File: src/rtl/baccarat_dealer.sv
// Baccarat deal-and-score engine. A free-running 1..13 counter supplies the
// card ranks, six card registers hold both hands, and a small FSM applies the
// third-card rules before reporting the scores and the winner.
module baccarat_dealer (
  input  logic       clk,
  input  logic       rst,
  input  logic       deal,
  output logic [3:0] pcard1,
  output logic [3:0] pcard2,
  output logic [3:0] pcard3,
  output logic [3:0] dcard1,
  output logic [3:0] dcard2,
  output logic [3:0] dcard3,
  output logic [3:0] pscore,
  output logic [3:0] dscore,
  output logic       done,
  output logic       player_win,
  output logic       dealer_win
);

  typedef enum logic [3:0] {
    S_P1, S_D1, S_P2, S_D2, S_CHK, S_P3, S_CHK3, S_D3, S_DONE
  } state_t;

  // Card slot indices, in dealing order.
  localparam int C_P1 = 0;
  localparam int C_D1 = 1;
  localparam int C_P2 = 2;
  localparam int C_D2 = 3;
  localparam int C_P3 = 4;
  localparam int C_D3 = 5;

  state_t            state, state_nx;
  logic [3:0]        ctr;
  logic [5:0][3:0]   cards;
  logic [5:0]        ld;
  logic              clr;
  logic [3:0]        p3_val;

  // Rank to baccarat value: A..9 count face value, 10..K and empty count 0.
  function automatic logic [3:0] card_val(input logic [3:0] r);
    return (r >= 4'd1 && r <= 4'd9) ? r : 4'd0;
  endfunction

  // Hand score: sum at 6 bits, then mod 10.
  function automatic logic [3:0] hand_score(input logic [3:0] a, b, c);
    logic [5:0] s;
    logic [5:0] m;
    s = {2'b00, card_val(a)} + {2'b00, card_val(b)} + {2'b00, card_val(c)};
    m = s % 6'd10;
    return m[3:0];
  endfunction

  assign pcard1 = cards[C_P1];
  assign dcard1 = cards[C_D1];
  assign pcard2 = cards[C_P2];
  assign dcard2 = cards[C_D2];
  assign pcard3 = cards[C_P3];
  assign dcard3 = cards[C_D3];

  assign pscore = hand_score(pcard1, pcard2, pcard3);
  assign dscore = hand_score(dcard1, dcard2, dcard3);
  assign p3_val = card_val(pcard3);

  assign done       = (state == S_DONE);
  // A tie raises both flags.
  assign player_win = done && (pscore >= dscore);
  assign dealer_win = done && (dscore >= pscore);

  // Free-running rank counter, 1..13 with wrap back to 1.
  always_ff @(posedge clk or posedge rst) begin
    if (rst)              ctr <= 4'd1;
    else if (ctr == 4'd13) ctr <= 4'd1;
    else                  ctr <= ctr + 4'd1;
  end

  // State register.
  always_ff @(posedge clk or posedge rst) begin
    if (rst) state <= S_P1;
    else     state <= state_nx;
  end

  // Next state and card-load strobes; check states ignore deal.
  always_comb begin
    state_nx = state;
    ld       = '0;
    clr      = 1'b0;
    case (state)
      S_P1: if (deal) begin ld[C_P1] = 1'b1; state_nx = S_D1; end
      S_D1: if (deal) begin ld[C_D1] = 1'b1; state_nx = S_P2; end
      S_P2: if (deal) begin ld[C_P2] = 1'b1; state_nx = S_D2; end
      S_D2: if (deal) begin ld[C_D2] = 1'b1; state_nx = S_CHK; end
      S_CHK: begin
        if (pscore >= 4'd8 || dscore >= 4'd8) state_nx = S_DONE;
        else if (pscore <= 4'd5)              state_nx = S_P3;
        else if (dscore <= 4'd5)              state_nx = S_D3;
        else                                  state_nx = S_DONE;
      end
      S_P3: if (deal) begin ld[C_P3] = 1'b1; state_nx = S_CHK3; end
      S_CHK3: begin
        state_nx = S_DONE;
        case (dscore)
          4'd0, 4'd1, 4'd2: state_nx = S_D3;
          4'd3: if (p3_val != 4'd8)                     state_nx = S_D3;
          4'd4: if (p3_val >= 4'd2 && p3_val <= 4'd7)   state_nx = S_D3;
          4'd5: if (p3_val >= 4'd4 && p3_val <= 4'd7)   state_nx = S_D3;
          4'd6: if (p3_val >= 4'd6 && p3_val <= 4'd7)   state_nx = S_D3;
          default: state_nx = S_DONE;
        endcase
      end
      S_D3: if (deal) begin ld[C_D3] = 1'b1; state_nx = S_DONE; end
      S_DONE: if (deal) begin clr = 1'b1; state_nx = S_P1; end
      default: state_nx = S_P1;
    endcase
  end

  // Card registers: clear on a new round, otherwise capture ctr on a strobe.
  always_ff @(posedge clk or posedge rst) begin
    if (rst) begin
      cards <= '0;
    end else if (clr) begin
      cards <= '0;
    end else begin
      for (int i = 0; i < 6; i++)
        if (ld[i]) cards[i] <= ctr;
    end
  end

endmodule

File: config.mk
export PLATFORM = asap7
export DESIGN_NAME = baccarat_dealer
export DESIGN_NICKNAME = d
export VERILOG_FILES = /design/src/rtl/baccarat_dealer.sv
export SDC_FILE = /design/constraint.sdc
export NUM_CORES = 1
export LEC_CHECK = 0
export BUFFER_PORTS_ARGS = -buffer_cell BUFx2_ASAP7_75t_R
export CAP_MARGIN = 40
export CORE_ASPECT_RATIO = 0.9
export CORE_UTILIZATION = 45
export CORNER = WC
export DETAILED_ROUTE_END_ITERATION = 7
export GPL_ROUTABILITY_DRIVEN = 1
export PLACE_DENSITY = 0.68
export SLEW_MARGIN = 20
export SYNTH_ARGS = -nofsm -noshare
export SYNTH_HDL_FRONTEND = slang
export SYNTH_SLANG_ARGS = --single-unit
File: constraint.sdc
# times in ps, capacitances in fF
create_clock -name clk -period 940 [get_ports clk]
set_clock_uncertainty 5 [all_clocks]
set_input_delay 94 -clock clk [delete_from_list [all_inputs] [get_ports clk]]
set_output_delay 94 -clock clk [all_outputs]
set_load 10 [all_outputs]
File: asap7_excerpts/config.mk
# From asap7/config.mk (excerpt)
# A value set with ?= is a default, which the design's own settings replace.
export DONT_USE_CELLS          = *x1p*_ASAP7* *xp*_ASAP7*
export DONT_USE_CELLS          += SDF* ICG*
export PLACE_DENSITY ?= 0.60
export MIN_ROUTING_LAYER       ?= M2
export MIN_CLK_ROUTING_LAYER   ?= M4
export MAX_ROUTING_LAYER       ?= M7
File: asap7_excerpts/tech.lef
# From asap7/lef/asap7_tech_1x_201209.lef (excerpt)
LAYER M2
  TYPE ROUTING ;
  DIRECTION HORIZONTAL ;
  WIDTH 0.018 ;
  PITCH 0.045 0.036 ;
END M2
LAYER M3
  TYPE ROUTING ;
  DIRECTION VERTICAL ;
  PITCH 0.036 ;
  WIDTH 0.018 ;
END M3
LAYER M4
  TYPE ROUTING ;
  DIRECTION HORIZONTAL ;
  PITCH 0.048 ;
  WIDTH 0.024 ;
END M4
LAYER M5
  TYPE ROUTING ;
  DIRECTION VERTICAL ;
  PITCH 0.048 ;
  WIDTH 0.024 ;
END M5
LAYER M6
  TYPE ROUTING ;
  DIRECTION HORIZONTAL ;
  PITCH 0.064 ;
  WIDTH 0.032 ;
END M6
LAYER M7
  TYPE ROUTING ;
  DIRECTION VERTICAL ;
  PITCH 0.064 ;
  WIDTH 0.032 ;
  TYPE ROUTING ;
  DIRECTION VERTICAL ;
END M7
# From asap7/lef/asap7sc7p5t_28_R_1x_220121a.lef (excerpt)
SITE asap7sc7p5t
  CLASS CORE ;
  SIZE 0.054 BY 0.270 ;
END asap7sc7p5t
File: asap7_excerpts/setRC.tcl
# From asap7/setRC.tcl (excerpt)
# Resistance in kohm and capacitance in fF, per um of wire. Final timing uses extracted values instead.
set_layer_rc -layer M2 -resistance 4.62311E-02 -capacitance 1.84542E-01
set_layer_rc -layer M3 -resistance 3.63251E-02 -capacitance 1.53955E-01
set_layer_rc -layer M4 -resistance 2.03083E-02 -capacitance 1.89434E-01
set_layer_rc -layer M5 -resistance 1.93005E-02 -capacitance 1.71593E-01
set_layer_rc -layer M6 -resistance 1.18619E-02 -capacitance 1.76146E-01
set_layer_rc -layer M7 -resistance 1.25311E-02 -capacitance 1.47030E-01
set_wire_rc -signal -resistance 3.23151E-02 -capacitance 1.73323E-01
set_wire_rc -clock -resistance 5.13971E-02 -capacitance 1.44549E-01
File: asap7_excerpts/cells.lib
/* Excerpt of the cell library that the flow read, with its values unchanged. Cells: for some kinds
   of gate, the type with the most instances after synthesis (run 1). It also covers part of the
   worst setup path after synthesis (run 1). Delay tables are given for some arcs of that path.
   Where several tables fit an arc's edges, the slowest sets its delay; tables that set no delay on
   this path are left out. The other tables are samples, cut to their first index points. All files
   have the units and conditions of the first. Everything else is left out. */
/* asap7/lib/NLDM/asap7sc7p5t_AO_RVT_SS_nldm_211120.lib.gz */
library (asap7sc7p5t_AO_RVT_SS_nldm_211120) {
  delay_model : table_lookup;
  capacitive_load_unit (1,ff);
  leakage_power_unit : "1pW";
  time_unit : "1ps";
  voltage_unit : "1V";
  input_threshold_pct_fall : 50;
  input_threshold_pct_rise : 50;
  nom_temperature : 100;
  nom_voltage : 0.63;
  output_threshold_pct_fall : 50;
  output_threshold_pct_rise : 50;
  slew_lower_threshold_pct_fall : 10;
  slew_lower_threshold_pct_rise : 10;
  slew_upper_threshold_pct_fall : 90;
  slew_upper_threshold_pct_rise : 90;
  operating_conditions (PVT_0P63V_100C) {
    process : 1;
    temperature : 100;
    voltage : 0.63;
  }
  lu_table_template (delay_template_7x7_x1) {
    variable_1 : input_net_transition;
    variable_2 : total_output_net_capacitance;
  }
  cell (AOI21x1_ASAP7_75t_R) {
    area : 0.11664;
    pin (Y) {
      direction : output;
      function : "(!A1 * !B) + (!A2 * !B)";
      timing () {
        related_pin : "B";
        timing_sense : negative_unate;
        timing_type : combinational;
        when : "(A1 * !A2)";
        cell_rise (delay_template_7x7_x1) {
          index_1 ("5, 10, 20, 40, 80, 160, 320");
          index_2 ("0.36, 0.72, 1.44, 2.88, 5.76, 11.52, 23.04");
          values ( \
            "12.7283, 15.146, 19.8562, 29.1023, 47.4111, 83.8864, 156.739", \
            "14.0341, 16.4854, 21.2389, 30.6509, 48.9096, 85.3163, 158.189", \
            "17.0664, 19.4792, 24.1901, 33.5064, 51.896, 88.2735, 161.183", \
            "21.4104, 24.5949, 30.3571, 39.7861, 58.305, 94.8436, 167.674", \
            "26.7855, 31.1011, 38.696, 51.1951, 71.2068, 107.711, 180.429", \
            "33.5176, 39.1619, 48.9716, 65.8487, 92.5095, 132.828, 206.324", \
            "41.4762, 48.7961, 61.6573, 83.9761, 119.51, 174.22, 258.916" \
          );
        }
      }
    }
    pin (A1) {
      direction : input;
      capacitance : 1.02945;
    }
    pin (A2) {
      direction : input;
      capacitance : 0.885352;
    }
    pin (B) {
      direction : input;
      capacitance : 1.06635;
    }
  }
}
/* asap7/lib/NLDM/asap7sc7p5t_INVBUF_RVT_SS_nldm_220122.lib.gz */
library (asap7sc7p5t_INVBUF_RVT_SS_nldm_211120) {
  cell (BUFx2_ASAP7_75t_R) {
    area : 0.0729;
    leakage_power () {
      value : 1885.9;
    }
    pin (Y) {
      direction : output;
      function : "A";
    }
    pin (A) {
      direction : input;
      capacitance : 0.5065;
    }
  }
  cell (INVx1_ASAP7_75t_R) {
    area : 0.04374;
    leakage_power () {
      value : 707.158;
    }
    pin (Y) {
      direction : output;
      function : "!A";
    }
    pin (A) {
      direction : input;
      capacitance : 0.578766;
    }
  }
}
/* asap7/lib/NLDM/asap7sc7p5t_SEQ_RVT_SS_nldm_220123.lib */
library (asap7sc7p5t_SEQ_RVT_SS_nldm_220123) {
  power_lut_template (passive_power_template_7x1) {
    variable_1 : input_transition_time;
  }
  cell (DFFASRHQNx1_ASAP7_75t_R) {
    area : 0.37908;
    leakage_power () {
      value : 4004.39;
    }
    pin (QN) {
      direction : output;
      function : "IQN";
    }
    pin (CLK) {
      direction : input;
      capacitance : 0.433982;
      internal_power () {
        when : "(!D * !RESETN * !SETN * !QN)";
        rise_power (passive_power_template_7x1) {
          index_1 ("5, 10, 20");
          values ( \
            "0.212268, 0.210696, 0.208206" \
          );
        }
      }
    }
    pin (D) {
      direction : input;
      capacitance : 0.527811;
    }
    pin (RESETN) {
      direction : input;
      capacitance : 0.704025;
    }
    pin (SETN) {
      direction : input;
      capacitance : 1.02641;
    }
    ff (IQN,IQNN) {
      clear : "!SETN";
      clocked_on : "CLK";
      next_state : "!D";
      preset : "!RESETN";
    }
  }
}
/* asap7/lib/NLDM/asap7sc7p5t_SIMPLE_RVT_SS_nldm_211120.lib.gz */
library (asap7sc7p5t_SIMPLE_RVT_SS_nldm_211120) {
  lu_table_template (delay_template_7x7_x1) {
    variable_1 : input_net_transition;
    variable_2 : total_output_net_capacitance;
  }
  cell (AND2x2_ASAP7_75t_R) {
    area : 0.08748;
    leakage_power () {
      value : 2258.46;
    }
    pin (Y) {
      direction : output;
      function : "(A * B)";
    }
    pin (A) {
      direction : input;
      capacitance : 0.447496;
    }
    pin (B) {
      direction : input;
      capacitance : 0.490388;
    }
  }
  cell (NAND2x1_ASAP7_75t_R) {
    area : 0.08748;
    leakage_power () {
      value : 1019.9;
    }
    pin (Y) {
      direction : output;
      function : "(!A) + (!B)";
    }
    pin (A) {
      direction : input;
      capacitance : 0.924899;
    }
    pin (B) {
      direction : input;
      capacitance : 0.924444;
    }
  }
  cell (OR4x1_ASAP7_75t_R) {
    area : 0.10206;
    pin (Y) {
      direction : output;
      function : "(A) + (B) + (C) + (D)";
      timing () {
        related_pin : "D";
        timing_sense : positive_unate;
        timing_type : combinational;
        cell_fall (delay_template_7x7_x1) {
          index_1 ("5, 10, 20, 40, 80, 160, 320");
          index_2 ("0.72, 1.44, 2.88, 5.76, 11.52, 23.04, 46.08");
          values ( \
            "56.8821, 63.1783, 73.3117, 90.016, 119.582, 175.923, 287.422", \
            "57.9101, 64.2198, 74.318, 91.0416, 120.609, 176.954, 288.462", \
            "59.705, 66.0229, 76.118, 92.8381, 122.403, 178.752, 290.258", \
            "62.8918, 69.2171, 79.3043, 96.0238, 125.631, 181.93, 293.455", \
            "68.3739, 74.7798, 84.9038, 101.72, 131.353, 187.615, 299.114", \
            "75.2236, 81.9544, 92.5313, 109.861, 140.027, 196.596, 308.073", \
            "85.4376, 92.6479, 103.887, 121.816, 152.666, 209.758, 321.758" \
          );
        }
      }
    }
    pin (A) {
      direction : input;
      capacitance : 0.553988;
    }
    pin (B) {
      direction : input;
      capacitance : 0.50988;
    }
    pin (C) {
      direction : input;
      capacitance : 0.505853;
    }
    pin (D) {
      direction : input;
      capacitance : 0.524946;
    }
  }
}
**The excerpt's cells in the synthesized netlist (run 1)**

Cells by type:

| cell | count | area (sq um) |
|---|---|---|
| INVx1 | 47 | 2.056 |
| DFFASRHQNx1 | 32 | 12.131 |
| NAND2x1 | 31 | 2.712 |
| BUFx2 | 27 | 1.968 |
| AND2x2 | 26 | 2.274 |
| AOI21x1 | 5 | 0.583 |
| OR4x1 | 5 | 0.510 |
| types not in the excerpt (32) | 170 | 20.631 |
| all cells | 343 | 42.865 |

**Cell delays on the worst setup path before layout (run 1)**

OpenSTA, ideal clock, no wires.

- Path type: register to output
- Launch clock arrival: 0.0 ps

Arcs:

| cell | pins | edges | slew at the input (ps) | fanout | load capacitance (fF) | arc delay (ps) |
|---|---|---|---|---|---|---|
| DFFASRHQNx1 | CLK->QN | rise->rise | 0.0 | 3 | 2.03 | 87.2 |
| INVx1 | A->Y | rise->fall | 50.1 | 3 | 11.00 | 75.1 |
| AND2x2 | B->Y | fall->fall | 113.0 | 1 | 1.84 | 59.8 |
| FAx1 | B->CON | fall->rise | 21.4 | 5 | 5.17 | 93.3 |
| FAx1 | CON->SN | rise->fall | 174.3 | 1 | 1.12 | 50.4 |
| BUFx6f | A->Y | fall->fall | 62.1 | 7 | 5.46 | 44.5 |
| OR2x2 | A->Y | fall->fall | 18.4 | 1 | 1.40 | 38.9 |
| FAx1 | CI->SN | fall->fall | 17.4 | 3 | 2.36 | 109.8 |
| INVx1 | A->Y | fall->rise | 106.2 | 3 | 1.98 | 45.8 |
| NAND2x1 | A->Y | rise->fall | 56.1 | 2 | 1.20 | 23.4 |
| AO22x1 | B2->Y | fall->fall | 22.7 | 2 | 0.89 | 42.3 |
| OA21x2 | B->Y | fall->fall | 19.6 | 2 | 2.23 | 32.7 |
| INVx2 | A->Y | fall->rise | 21.8 | 4 | 11.99 | 49.2 |
| XNOR2x2 | A->Y | rise->fall | 87.4 | 1 | 0.52 | 68.6 |
| OR4x1 | D->Y | fall->fall | 15.2 | 1 | 1.06 | 61.9 |
| AOI21x1 | B->Y | fall->rise | 26.1 | 2 | 1.30 | 25.1 |
| AOI211x1 | A1->Y | rise->fall | 34.9 | 1 | 10.00 | 109.6 |

- Arrival time: 1017.6 ps
- Data required time: 841.0 ps
- Path slack: -176.6 ps

==> out/results.ini, run 1 <==
[cts]
clock_sinks = 32
path_clk_slew_ps = 49
clk_path_buf_depth = 2
cts_buffers = 5
insertion_delay_ps = 77
cts_root_buffer = BUFx2
cts_tree = built
htreeDepth = 2

[layout]
synthToLayoutAreaGrowth_pct = 19.6
nets = 449
layout.cells.non_filler = 503
num_antenna_cells = 0
final_layout_size_suffix_gt1_frac = 0.432

[die]
die_h_um = 11.3
pin_count = 38
die-area_um2 = 138
fp.coreArea_um2 = 91.4
fp.dieW_um = 12.3
rows = 33
initial_core_util = 0.469

[outcome]
status = finished with violations
violations = negative setup slack

[worst_setup_path]
critPathArrivalTime_ps = 854
r2r_cells = 16
rrSetupSlack_ps = 80
required_ps = 841
regToRegStartpoint = dcard2[3]$_DFFE_PP0P_
end_kind = output pin
path_class = reg -> out
critPathMaxFanout = 4
reg2reg_to = state[2]$_DFFE_PP0P_
cp-start-kind = flip-flop

[route]
drc = 0
vias_per_cell = 6.64
postRouteAntennaNets = 0
drtPass1Iterations = 4
drtIter0Drc = 62
routed_wl_um = 866
wl_per_cell_um = 1.72
vias = 3340

[job]
maxCapViolations = 0

[timing]
relSlewSlack = 0.301
report.final.setup_viol = 2
report.final.slew_viol_count = 0
max_freq_ghz = 1.05
setup_slack_ps = -13.3
final_hold_viol_count = 0
rsz0062_at_grt = true
fin_crit_sh = 1.01
period_minus_slack_ps = 953
worst_pin_slew_ps = 224

[place]
numPlacedInstances = 465
place_congestion = 0.596
dp_hpwl_um = 656
io_buffers = 37
dp_slack_ps = -12.4

[global_route]
grt_overflow_total = 0
grt_pass1_wl_um = 1410
grt_max_degree = 33
grt_pass1_vias = 3082
grt_use_total = 0.0779

[synth]
async_reset_ff_frac = 1.00
ys_warn_count = 1
synth.avg_cell_area_um2 = 0.125
ys_ff_latch = 32
yosysSeqAreaShare = 0.283
syn_inst = 343
yosysUniqueCellTypes = 39
syn_area_um2 = 42.9
synth_flop_cell = DFFASRHQNx1

[hold_path]
min_path_type = in -> async

==> metal layers <==
layer  part of all wire  up-vias  routed length (um)  GRT usage
M2                 0.38     1853                 331      0.181
M3                 0.50      190                 430      0.159
M4                0.098       23                  85     0.0206
M5                0.023        0                  20     0.0171
M7                    0        -                   0          0
M6                    0        0                   0          0
M1                    -     1274                   -          -
==> sequential cells by signal (all words and copies together) (netlist names) <==
register and flops:
ctr 4, dcard2 4, pcard2 4, pcard1 4
dcard3 4, pcard3 4, state 4, dcard1 4
==> cell usage after synthesis, drive strengths merged (3+ instances only) <==
library cell | n | share of area
INV | 49 | 0.051
DFFASRHQN | 32 | 0.28
NAND2 | 31 | 0.063
BUF | 29 | 0.053
AND2 | 26 | 0.053
AO21 | 25 | 0.051
OA211 | 18 | 0.049
OA21 | 15 | 0.036
AND3 | 13 | 0.027
OR3 | 12 | 0.024
NOR2 | 11 | 0.022
FA | 10 | 0.048
XNOR2 | 9 | 0.034
OR2 | 6 | 0.012
AOI21 | 5 | 0.014
OAI21 | 5 | 0.014
OR4 | 5 | 0.012
XOR2 | 5 | 0.019
AND4 | 4 | 0.0095
AO221 | 4 | 0.014
AOI211 | 4 | 0.016
MAJ | 4 | 0.012
AO32 | 3 | 0.0082
==> cell type report <==
cell class	instances	area, um^2
clock buffers	7	0.642
inverters	49	2.36
fillers	515	40.1
multi-input cells	232	26.3
clock inverters	1	0.0729
repair buffers	84	6.44
flip-flops and latches	32	12.1
well taps	66	1.92
tie cells	32	1.40
==> cell families after synthesis <==
family                     after synthesis  synth area share
DFF                                     32             0.283
buffers and inverters                   78             0.104
AOI/OAI and AO/OA                       91             0.254
other                                    1           0.00102
adders and majority gates               14            0.0599
xor gates and xnor gates                14            0.0531
and+or+nand+nor                        113             0.245
==> through the flow <==
stage	hold slack, ps	utilization	instance area (um^2)	setup TNS, ps
CTS	59.2	0.558	51.0	-8.48
finish	57.7	0.561	51.3	-22.8
floorplan	95.4	-	44.4	-240
detailed placement	98.5	0.525	48.0	-19.3
global placement	98.1	0.525	48.0	-6.88
global route	63.0	0.561	51.3	-82.7
==> how the worst max path moves through the flow <==
stage                  to  slack, ps                   from  depth (start not counted)
2_1_floorplan  player_win       -123  dcard2[1]$_DFFE_PP0P_                         15
3_3_place_gp   dealer_win         -6  dcard3[3]$_DFFE_PP0P_                         12
3_5_place_dp   dealer_win        -12  dcard3[3]$_DFFE_PP0P_                         12
4_1_cts        player_win         -5  dcard2[3]$_DFFE_PP0P_                         16
5_1_grt        player_win        -44  dcard2[3]$_DFFE_PP0P_                         16
6_report       player_win        -13  dcard2[1]$_DFFE_PP0P_                         15
==> placed cells by master (no fill, tap or decap), types with 3 or more instances in the layout <==
master,n
NOR2x1,10
MAJx2,4
AO32x1,3
AO221x1,4
TIEHIx1,32
INVx3,4
OR4x1,5
AOI21x1,5
OR3x1,12
OA211x2,18
DFFASRHQNx1,32
AOI211x1,4
XOR2x2,4
BUFx6f,3
OAI21x1,5
XNOR2x2,8
INVx2,3
AO21x1,25
INVx1,41
AND2x2,26
BUFx2,80
FAx1,10
OA21x2,15
AND3x1,13
OR2x2,6
BUFx3,7
AND4x1,4
NAND2x1,31
==> timing repair <==
| action | CTS | global route |
|---|---|---|
| pin swaps | 18 | 4 |
| hold buffers | 0 | 0 |
| gates cloned | 0 | 0 |
| setup buffers | 27 | 3 |
| resized for setup | 9 | 1 |
| endpoints found under the setup margin | 2 | 2 |
==> critical path, stage by stage, from the launching register on <==
cell and delay [ps]:
DFFASRHQNx1 115, INVx3 21, AND2x2 37, FAx1 94, OR2x2 50, FAx1 34, BUFx3 41, XNOR2x2 61
AO21x1 43, OA21x2 48, INVx4 13, XNOR2x2 51, OR4x1 62, AOI21x1 27, AOI211x1 33, BUFx6f 43
Power of run 1 is not shown: default switching activity piles up to over one toggle a cycle in this logic, so the estimate is an artifact.
==> inputs of run 2 (changes only) <==
--- a/config.mk
+++ b/config.mk
@@ -5,9 +5,10 @@
 export SDC_FILE = /design/constraint.sdc
 export NUM_CORES = 1
 export LEC_CHECK = 0
-export BUFFER_PORTS_ARGS = -buffer_cell BUFx2_ASAP7_75t_R
+export BUFFER_PORTS_ARGS = -buffer_cell BUFx4_ASAP7_75t_R
 export CAP_MARGIN = 40
 export CORE_ASPECT_RATIO = 0.9
+export CORE_MARGIN = 1.2
 export CORE_UTILIZATION = 45
 export CORNER = WC
 export DETAILED_ROUTE_END_ITERATION = 7
==> run 2 against run 1 <==
Compared with the run above:
- the run still ends with negative setup slack unresolved
- die area grew 6.9%
- first-iteration DRC count grew 95%
- hold slack gained 9.8 ps
- utilization grew 1.9 points
- fmax grew 1.1%
- wire length shrank 0.23%
- clock-buffer cell count is the same
- largest cell class unchanged
==> out/results.ini, run 2 (synthesized netlist as in run 1, its figures left out) <==
[hold_path]
min_path_type = in -> async

[worst_setup_path]
end_kind = output pin
path_class = reg -> out
critPathArrivalTime_ps = 844
cp-start-kind = flip-flop
critPathMaxFanout = 2
required_ps = 841

[cts]
cts_root_buffer = BUFx2
clk_path_buf_depth = 2
cts_buffers = 5
cts_tree = built
clock_sinks = 32
htreeDepth = 2
insertion_delay_ps = 77
path_clk_slew_ps = 50

[job]
maxCapViolations = 0

[layout]
num_antenna_cells = 0
nets = 454
nFillCells = 530
layout_common_cells = 43 x BUFx2, 41 x INVx1, 35 x BUFx4
final_layout_size_suffix_gt1_frac = 0.437
mostFrequentLayoutCell = BUFx2
synthToLayoutAreaGrowth_pct = 23.1

[die]
initial_core_util = 0.471
die_h_um = 11.7
fp.dieW_um = 12.7
rows = 33
pin_count = 38
fp.coreArea_um2 = 90.9
die-area_um2 = 148

[outcome]
status = finished with violations
violations = negative setup slack

[route]
drc = 0
wl_per_cell_um = 1.70
routed_wl_um = 864
drtIter0Drc = 121
postRouteAntennaNets = 0
drtPass1Iterations = 3
vias = 3293
vias_per_cell = 6.48

[timing]
report.final.slew_viol_count = 0
rsz0062_at_grt = true
report.final.setup_viol = 2
relSlewSlack = 0.316
setup_slack_ps = -2.81
max_freq_ghz = 1.06
final_hold_viol_count = 0
period_minus_slack_ps = 943
holdWs_ps = 67.6
fin_crit_sh = 1.00
worst_pin_slew_ps = 219

[global_route]
grt_pass1_vias = 3093
grt_use_total = 0.0725
grt_max_degree = 33
grt_pass1_wl_um = 1440
grt_overflow_total = 0

[place]
dp_hpwl_um = 663
io_buffers = 37
place_congestion = 0.563

## run 2: cell types whose count changed in the layout (fill, tap and decap cells not counted), sizes merged
cell	before	now
BUF	91	96
## run 2: per-layer routing
metal | up-vias | track usage | wire length [um]
M7 | - | 0 | 0
M6 | 0 | 0 | 0
M5 | 0 | 0.0161 | 20
M4 | 22 | 0.0181 | 73
M3 | 166 | 0.145 | 426
M2 | 1821 | 0.172 | 343
M1 | 1284 | - | -
## run 2: area by class of cell
type                    count  area [um^2]  area share
inverters                  49         2.36      0.0448
repair buffers             89         7.86       0.149
clock inverters             1       0.0729     0.00138
tie cells                  32         1.40      0.0265
clock buffers               7        0.714      0.0135
well taps                  66         1.92      0.0365
flip-flops and latches     32         12.1       0.230
multi-input cells         232         26.3       0.498
## run 2: what timing repair did
action,CTS,global route
hold buffers,0,0
setup endpoints to repair,2,2
resized for setup,9,0
pin swaps,16,1
hold endpoints to repair,0,0
setup buffers,33,4
## run 2: worst max-delay path, cell delays in order, from the launching register on
cell and delay [ps]:
DFFASRHQNx1 120, BUFx3 43, AO21x1 30, AND2x2 33, FAx1 44, OR2x2 46
FAx1 70, INVx1 34, BUFx3 35, AO21x1 36, OA21x2 45, INVx4 13
XNOR2x2 50, OR4x1 62, AOI21x1 27, AOI211x1 32, BUFx6f 43
## run 2: worst paths after layout
check	start	to	slack, ps	depth (start not counted)
max	dcard2[1]$_DFFE_PP0P_	player_win	-3	16
min	rst	dcard1[0]$_DFFE_PP0P_	68	2
max reg2reg	dcard2[1]$_DFFE_PP0P_	state[2]$_DFFE_PP0P_	89	16
min reg2reg	dcard2[0]$_DFFE_PP0P_	dcard2[0]$_DFFE_PP0P_	101	2
max in group asynchronous	rst	ctr[0]$_DFF_PP1_	761	2
min in group clk	deal	state[1]$_DFFE_PP0P_	75	3
## run 2: through the flow
stage                     TNS, ps  cells   util  worst slack, ps  instance area (um^2)
final                       -3.64    508  0.580            -2.81                  52.8
after global routing        -75.2    508  0.580            -38.6                  52.8
after CTS                       0    504  0.577            0.313                  52.5
after detailed placement    -34.4    463  0.538            -20.4                  48.9
after global placement      -7.46    463  0.538            -6.37                  48.9
after floorplan              -240    374      -             -123                  44.4
Power of run 2 is left out for the same reason.
==> inputs of run 3 (changes only) <==
--- a/config.mk
+++ b/config.mk
@@ -9,11 +9,10 @@
 export CAP_MARGIN = 40
 export CORE_ASPECT_RATIO = 0.9
 export CORE_MARGIN = 1.2
-export CORE_UTILIZATION = 45
+export CORE_UTILIZATION = 35
 export CORNER = WC
 export DETAILED_ROUTE_END_ITERATION = 7
 export GPL_ROUTABILITY_DRIVEN = 1
-export PLACE_DENSITY = 0.68
 export SLEW_MARGIN = 20
 export SYNTH_ARGS = -nofsm -noshare
 export SYNTH_HDL_FRONTEND = slang
==> run 3 against run 2 <==
Compared with the run above:
- final cell count is 0.20% higher
- hold slack better by 5.7 ps
- via count is 0.33% lower
- critical path depth is 2 lower
- global-route usage is 1.1 points lower
- the flow still finishes with violations (negative setup slack)
- largest cell class unchanged
- sequential share of layout area is 0.13 points higher
==> out/results.ini, run 3 (synthesized netlist as in run 1, its figures left out) <==
[global_route]
grt_pass1_wl_um = 1450
grtUsagem2 = 0.146
grtUsagem4 = 0.0158
grt_overflow_total = 0
grt_pass1_vias = 2993
grt_max_degree = 33
m3_usage = 0.121
grt_use_total = 0.0614
gr-max-usage-layer = M2

[die]
initial_core_util = 0.360
rows = 38
die-area_um2 = 181
die_h_um = 12.9
fp.dieW_um = 14.1
fp.coreArea_um2 = 119
pin_count = 38

[worst_setup_path]
slowest_stage = DFFASRHQNx1
cp-start-kind = flip-flop
cp_num_buf_inv = 3
critPathArrivalTime_ps = 843
end_kind = output pin
path_common_cell = FAx1
critPathTopFamily = simple AND/OR/NAND/NOR gates
path_class = reg -> out
path_cells = AND2x2 -> FAx1 -> OR2x2 -> FAx1 -> INVx1 -> NAND2x1 -> AO22x1 -> OA21x2 -> INVx4 -> XNOR2x2 -> OR4x1 -> AOI21x1 -> AOI211x1 -> BUFx6f
required_ps = 841
critPathMaxFanout = 4
worst-path-stages = 14
r2r_cells = 13
max_stage_delay_ps = 111

[cts]
insertion_delay_ps = 79
clock_sinks = 32
clk_path_buf_depth = 2
cts_root_buffer = BUFx4
htreeDepth = 2
cts_buffers = 5
cts_tree = built
cts.hold.buffers_added = 0
path_clk_slew_ps = 31

[layout]
layout_common_cells = 40 x INVx1, 40 x BUFx4, 34 x BUFx2
nets = 445
final_layout_size_suffix_gt1_frac = 0.427
nFillCells = 614
num_antenna_cells = 0
synthToLayoutAreaGrowth_pct = 22.4

[route]
drtIter0Drc = 74
drc = 0
vias_per_cell = 6.45
vias = 3282
postRouteAntennaNets = 0
drtPass1Iterations = 3
wl_per_cell_um = 1.74
routed_wl_um = 888

[place]
place_congestion = 0.562
dp_hpwl_um = 688
io_buffers = 37

[timing]
setup_slack_ps = -2.23
relSlewSlack = 0.297
period_minus_slack_ps = 942
report.final.setup_viol = 2
fin_crit_sh = 1.00
report.final.slew_viol_count = 0
max_freq_ghz = 1.06
rsz0062_at_grt = true
final_hold_viol_count = 0
holdWs_ps = 73.2
worst_pin_slew_ps = 225

[outcome]
status = finished with violations
violations = negative setup slack

[hold_path]
min_path_type = in -> async

[job]
maxCapViolations = 0

## run 3: changes by cell type in the layout (fill, tap and decap cells not counted), sizes merged
cell  before  now
INV       50   49
BUF       96   88
## run 3: final cells by class
| cell class | instances | area [um^2] | area share |
|---|---|---|---|
| Multi-Input combinational cell | 232 | 26.3 | 0.502 |
| Sequential cell | 32 | 12.1 | 0.231 |
| Timing Repair Buffer | 80 | 7.16 | 0.136 |
| Inverter | 49 | 2.38 | 0.0453 |
| Tap cell | 76 | 2.22 | 0.0422 |
| Tie cell | 32 | 1.40 | 0.0267 |
| Clock buffer | 8 | 0.831 | 0.0158 |
## run 3: worst reg2reg max path, delay by kind of cell (launching register included)
| family | cells | stage delay [ps] |
|---|---|---|
| AO/OA/AOI/OAI | 4 | 166 |
| adder cells (fa/ha/maj) | 2 | 179 |
| buffers and inverters | 2 | 94 |
| flip-flops | 1 | 111 |
| AND/OR/NAND/NOR | 5 | 220 |
## run 3: worst paths after layout
| kind | from | end | slack [ps] |
|---|---|---|---|
| setup reg to reg | dcard1[3]$_DFFE_PP0P_ | state[2]$_DFFE_PP0P_ | 130 |
| setup / recovery | dcard1[3]$_DFFE_PP0P_ | player_win | -2 |
| max in group asynchronous | rst | ctr[0]$_DFF_PP1_ | 752 |
| min in group clk | deal | state[1]$_DFFE_PP0P_ | 82 |
| hold reg to reg | dcard2[0]$_DFFE_PP0P_ | dcard2[0]$_DFFE_PP0P_ | 100 |
| hold / removal | rst | dcard2[3]$_DFFE_PP0P_ | 73 |
## run 3: stage by stage
stage / TNS [ps] / util / area, um^2 / worst slack (ps) / std cells
finish: -3.27 / 0.440 / 52.5 / -2.23 / 509
global route: -84.5 / 0.440 / 52.5 / -42.3 / 509
CTS: -6.32 / 0.439 / 52.3 / -3.44 / 508
detailed placement: -30.7 / 0.414 / 49.3 / -16.2 / 474
global placement: -24.8 / 0.414 / 49.3 / -14.0 / 474
floorplan: -240 / - / 44.4 / -123 / 374
## run 3: timing repair
action,4_1_cts,5_1_grt
setup buffers,26,1
resized for setup,9,2
endpoints found under the setup margin,2,2
pin swaps,19,1
hold endpoints to repair,0,0
## run 3: per-layer routing
metal | vias up | wire [um]
M5 | 0 | 23
M7 | - | 0
M4 | 26 | 69
M3 | 167 | 430
M2 | 1821 | 364
M1 | 1268 | -
M6 | 0 | 0
Power of run 3 is left out for the same reason.
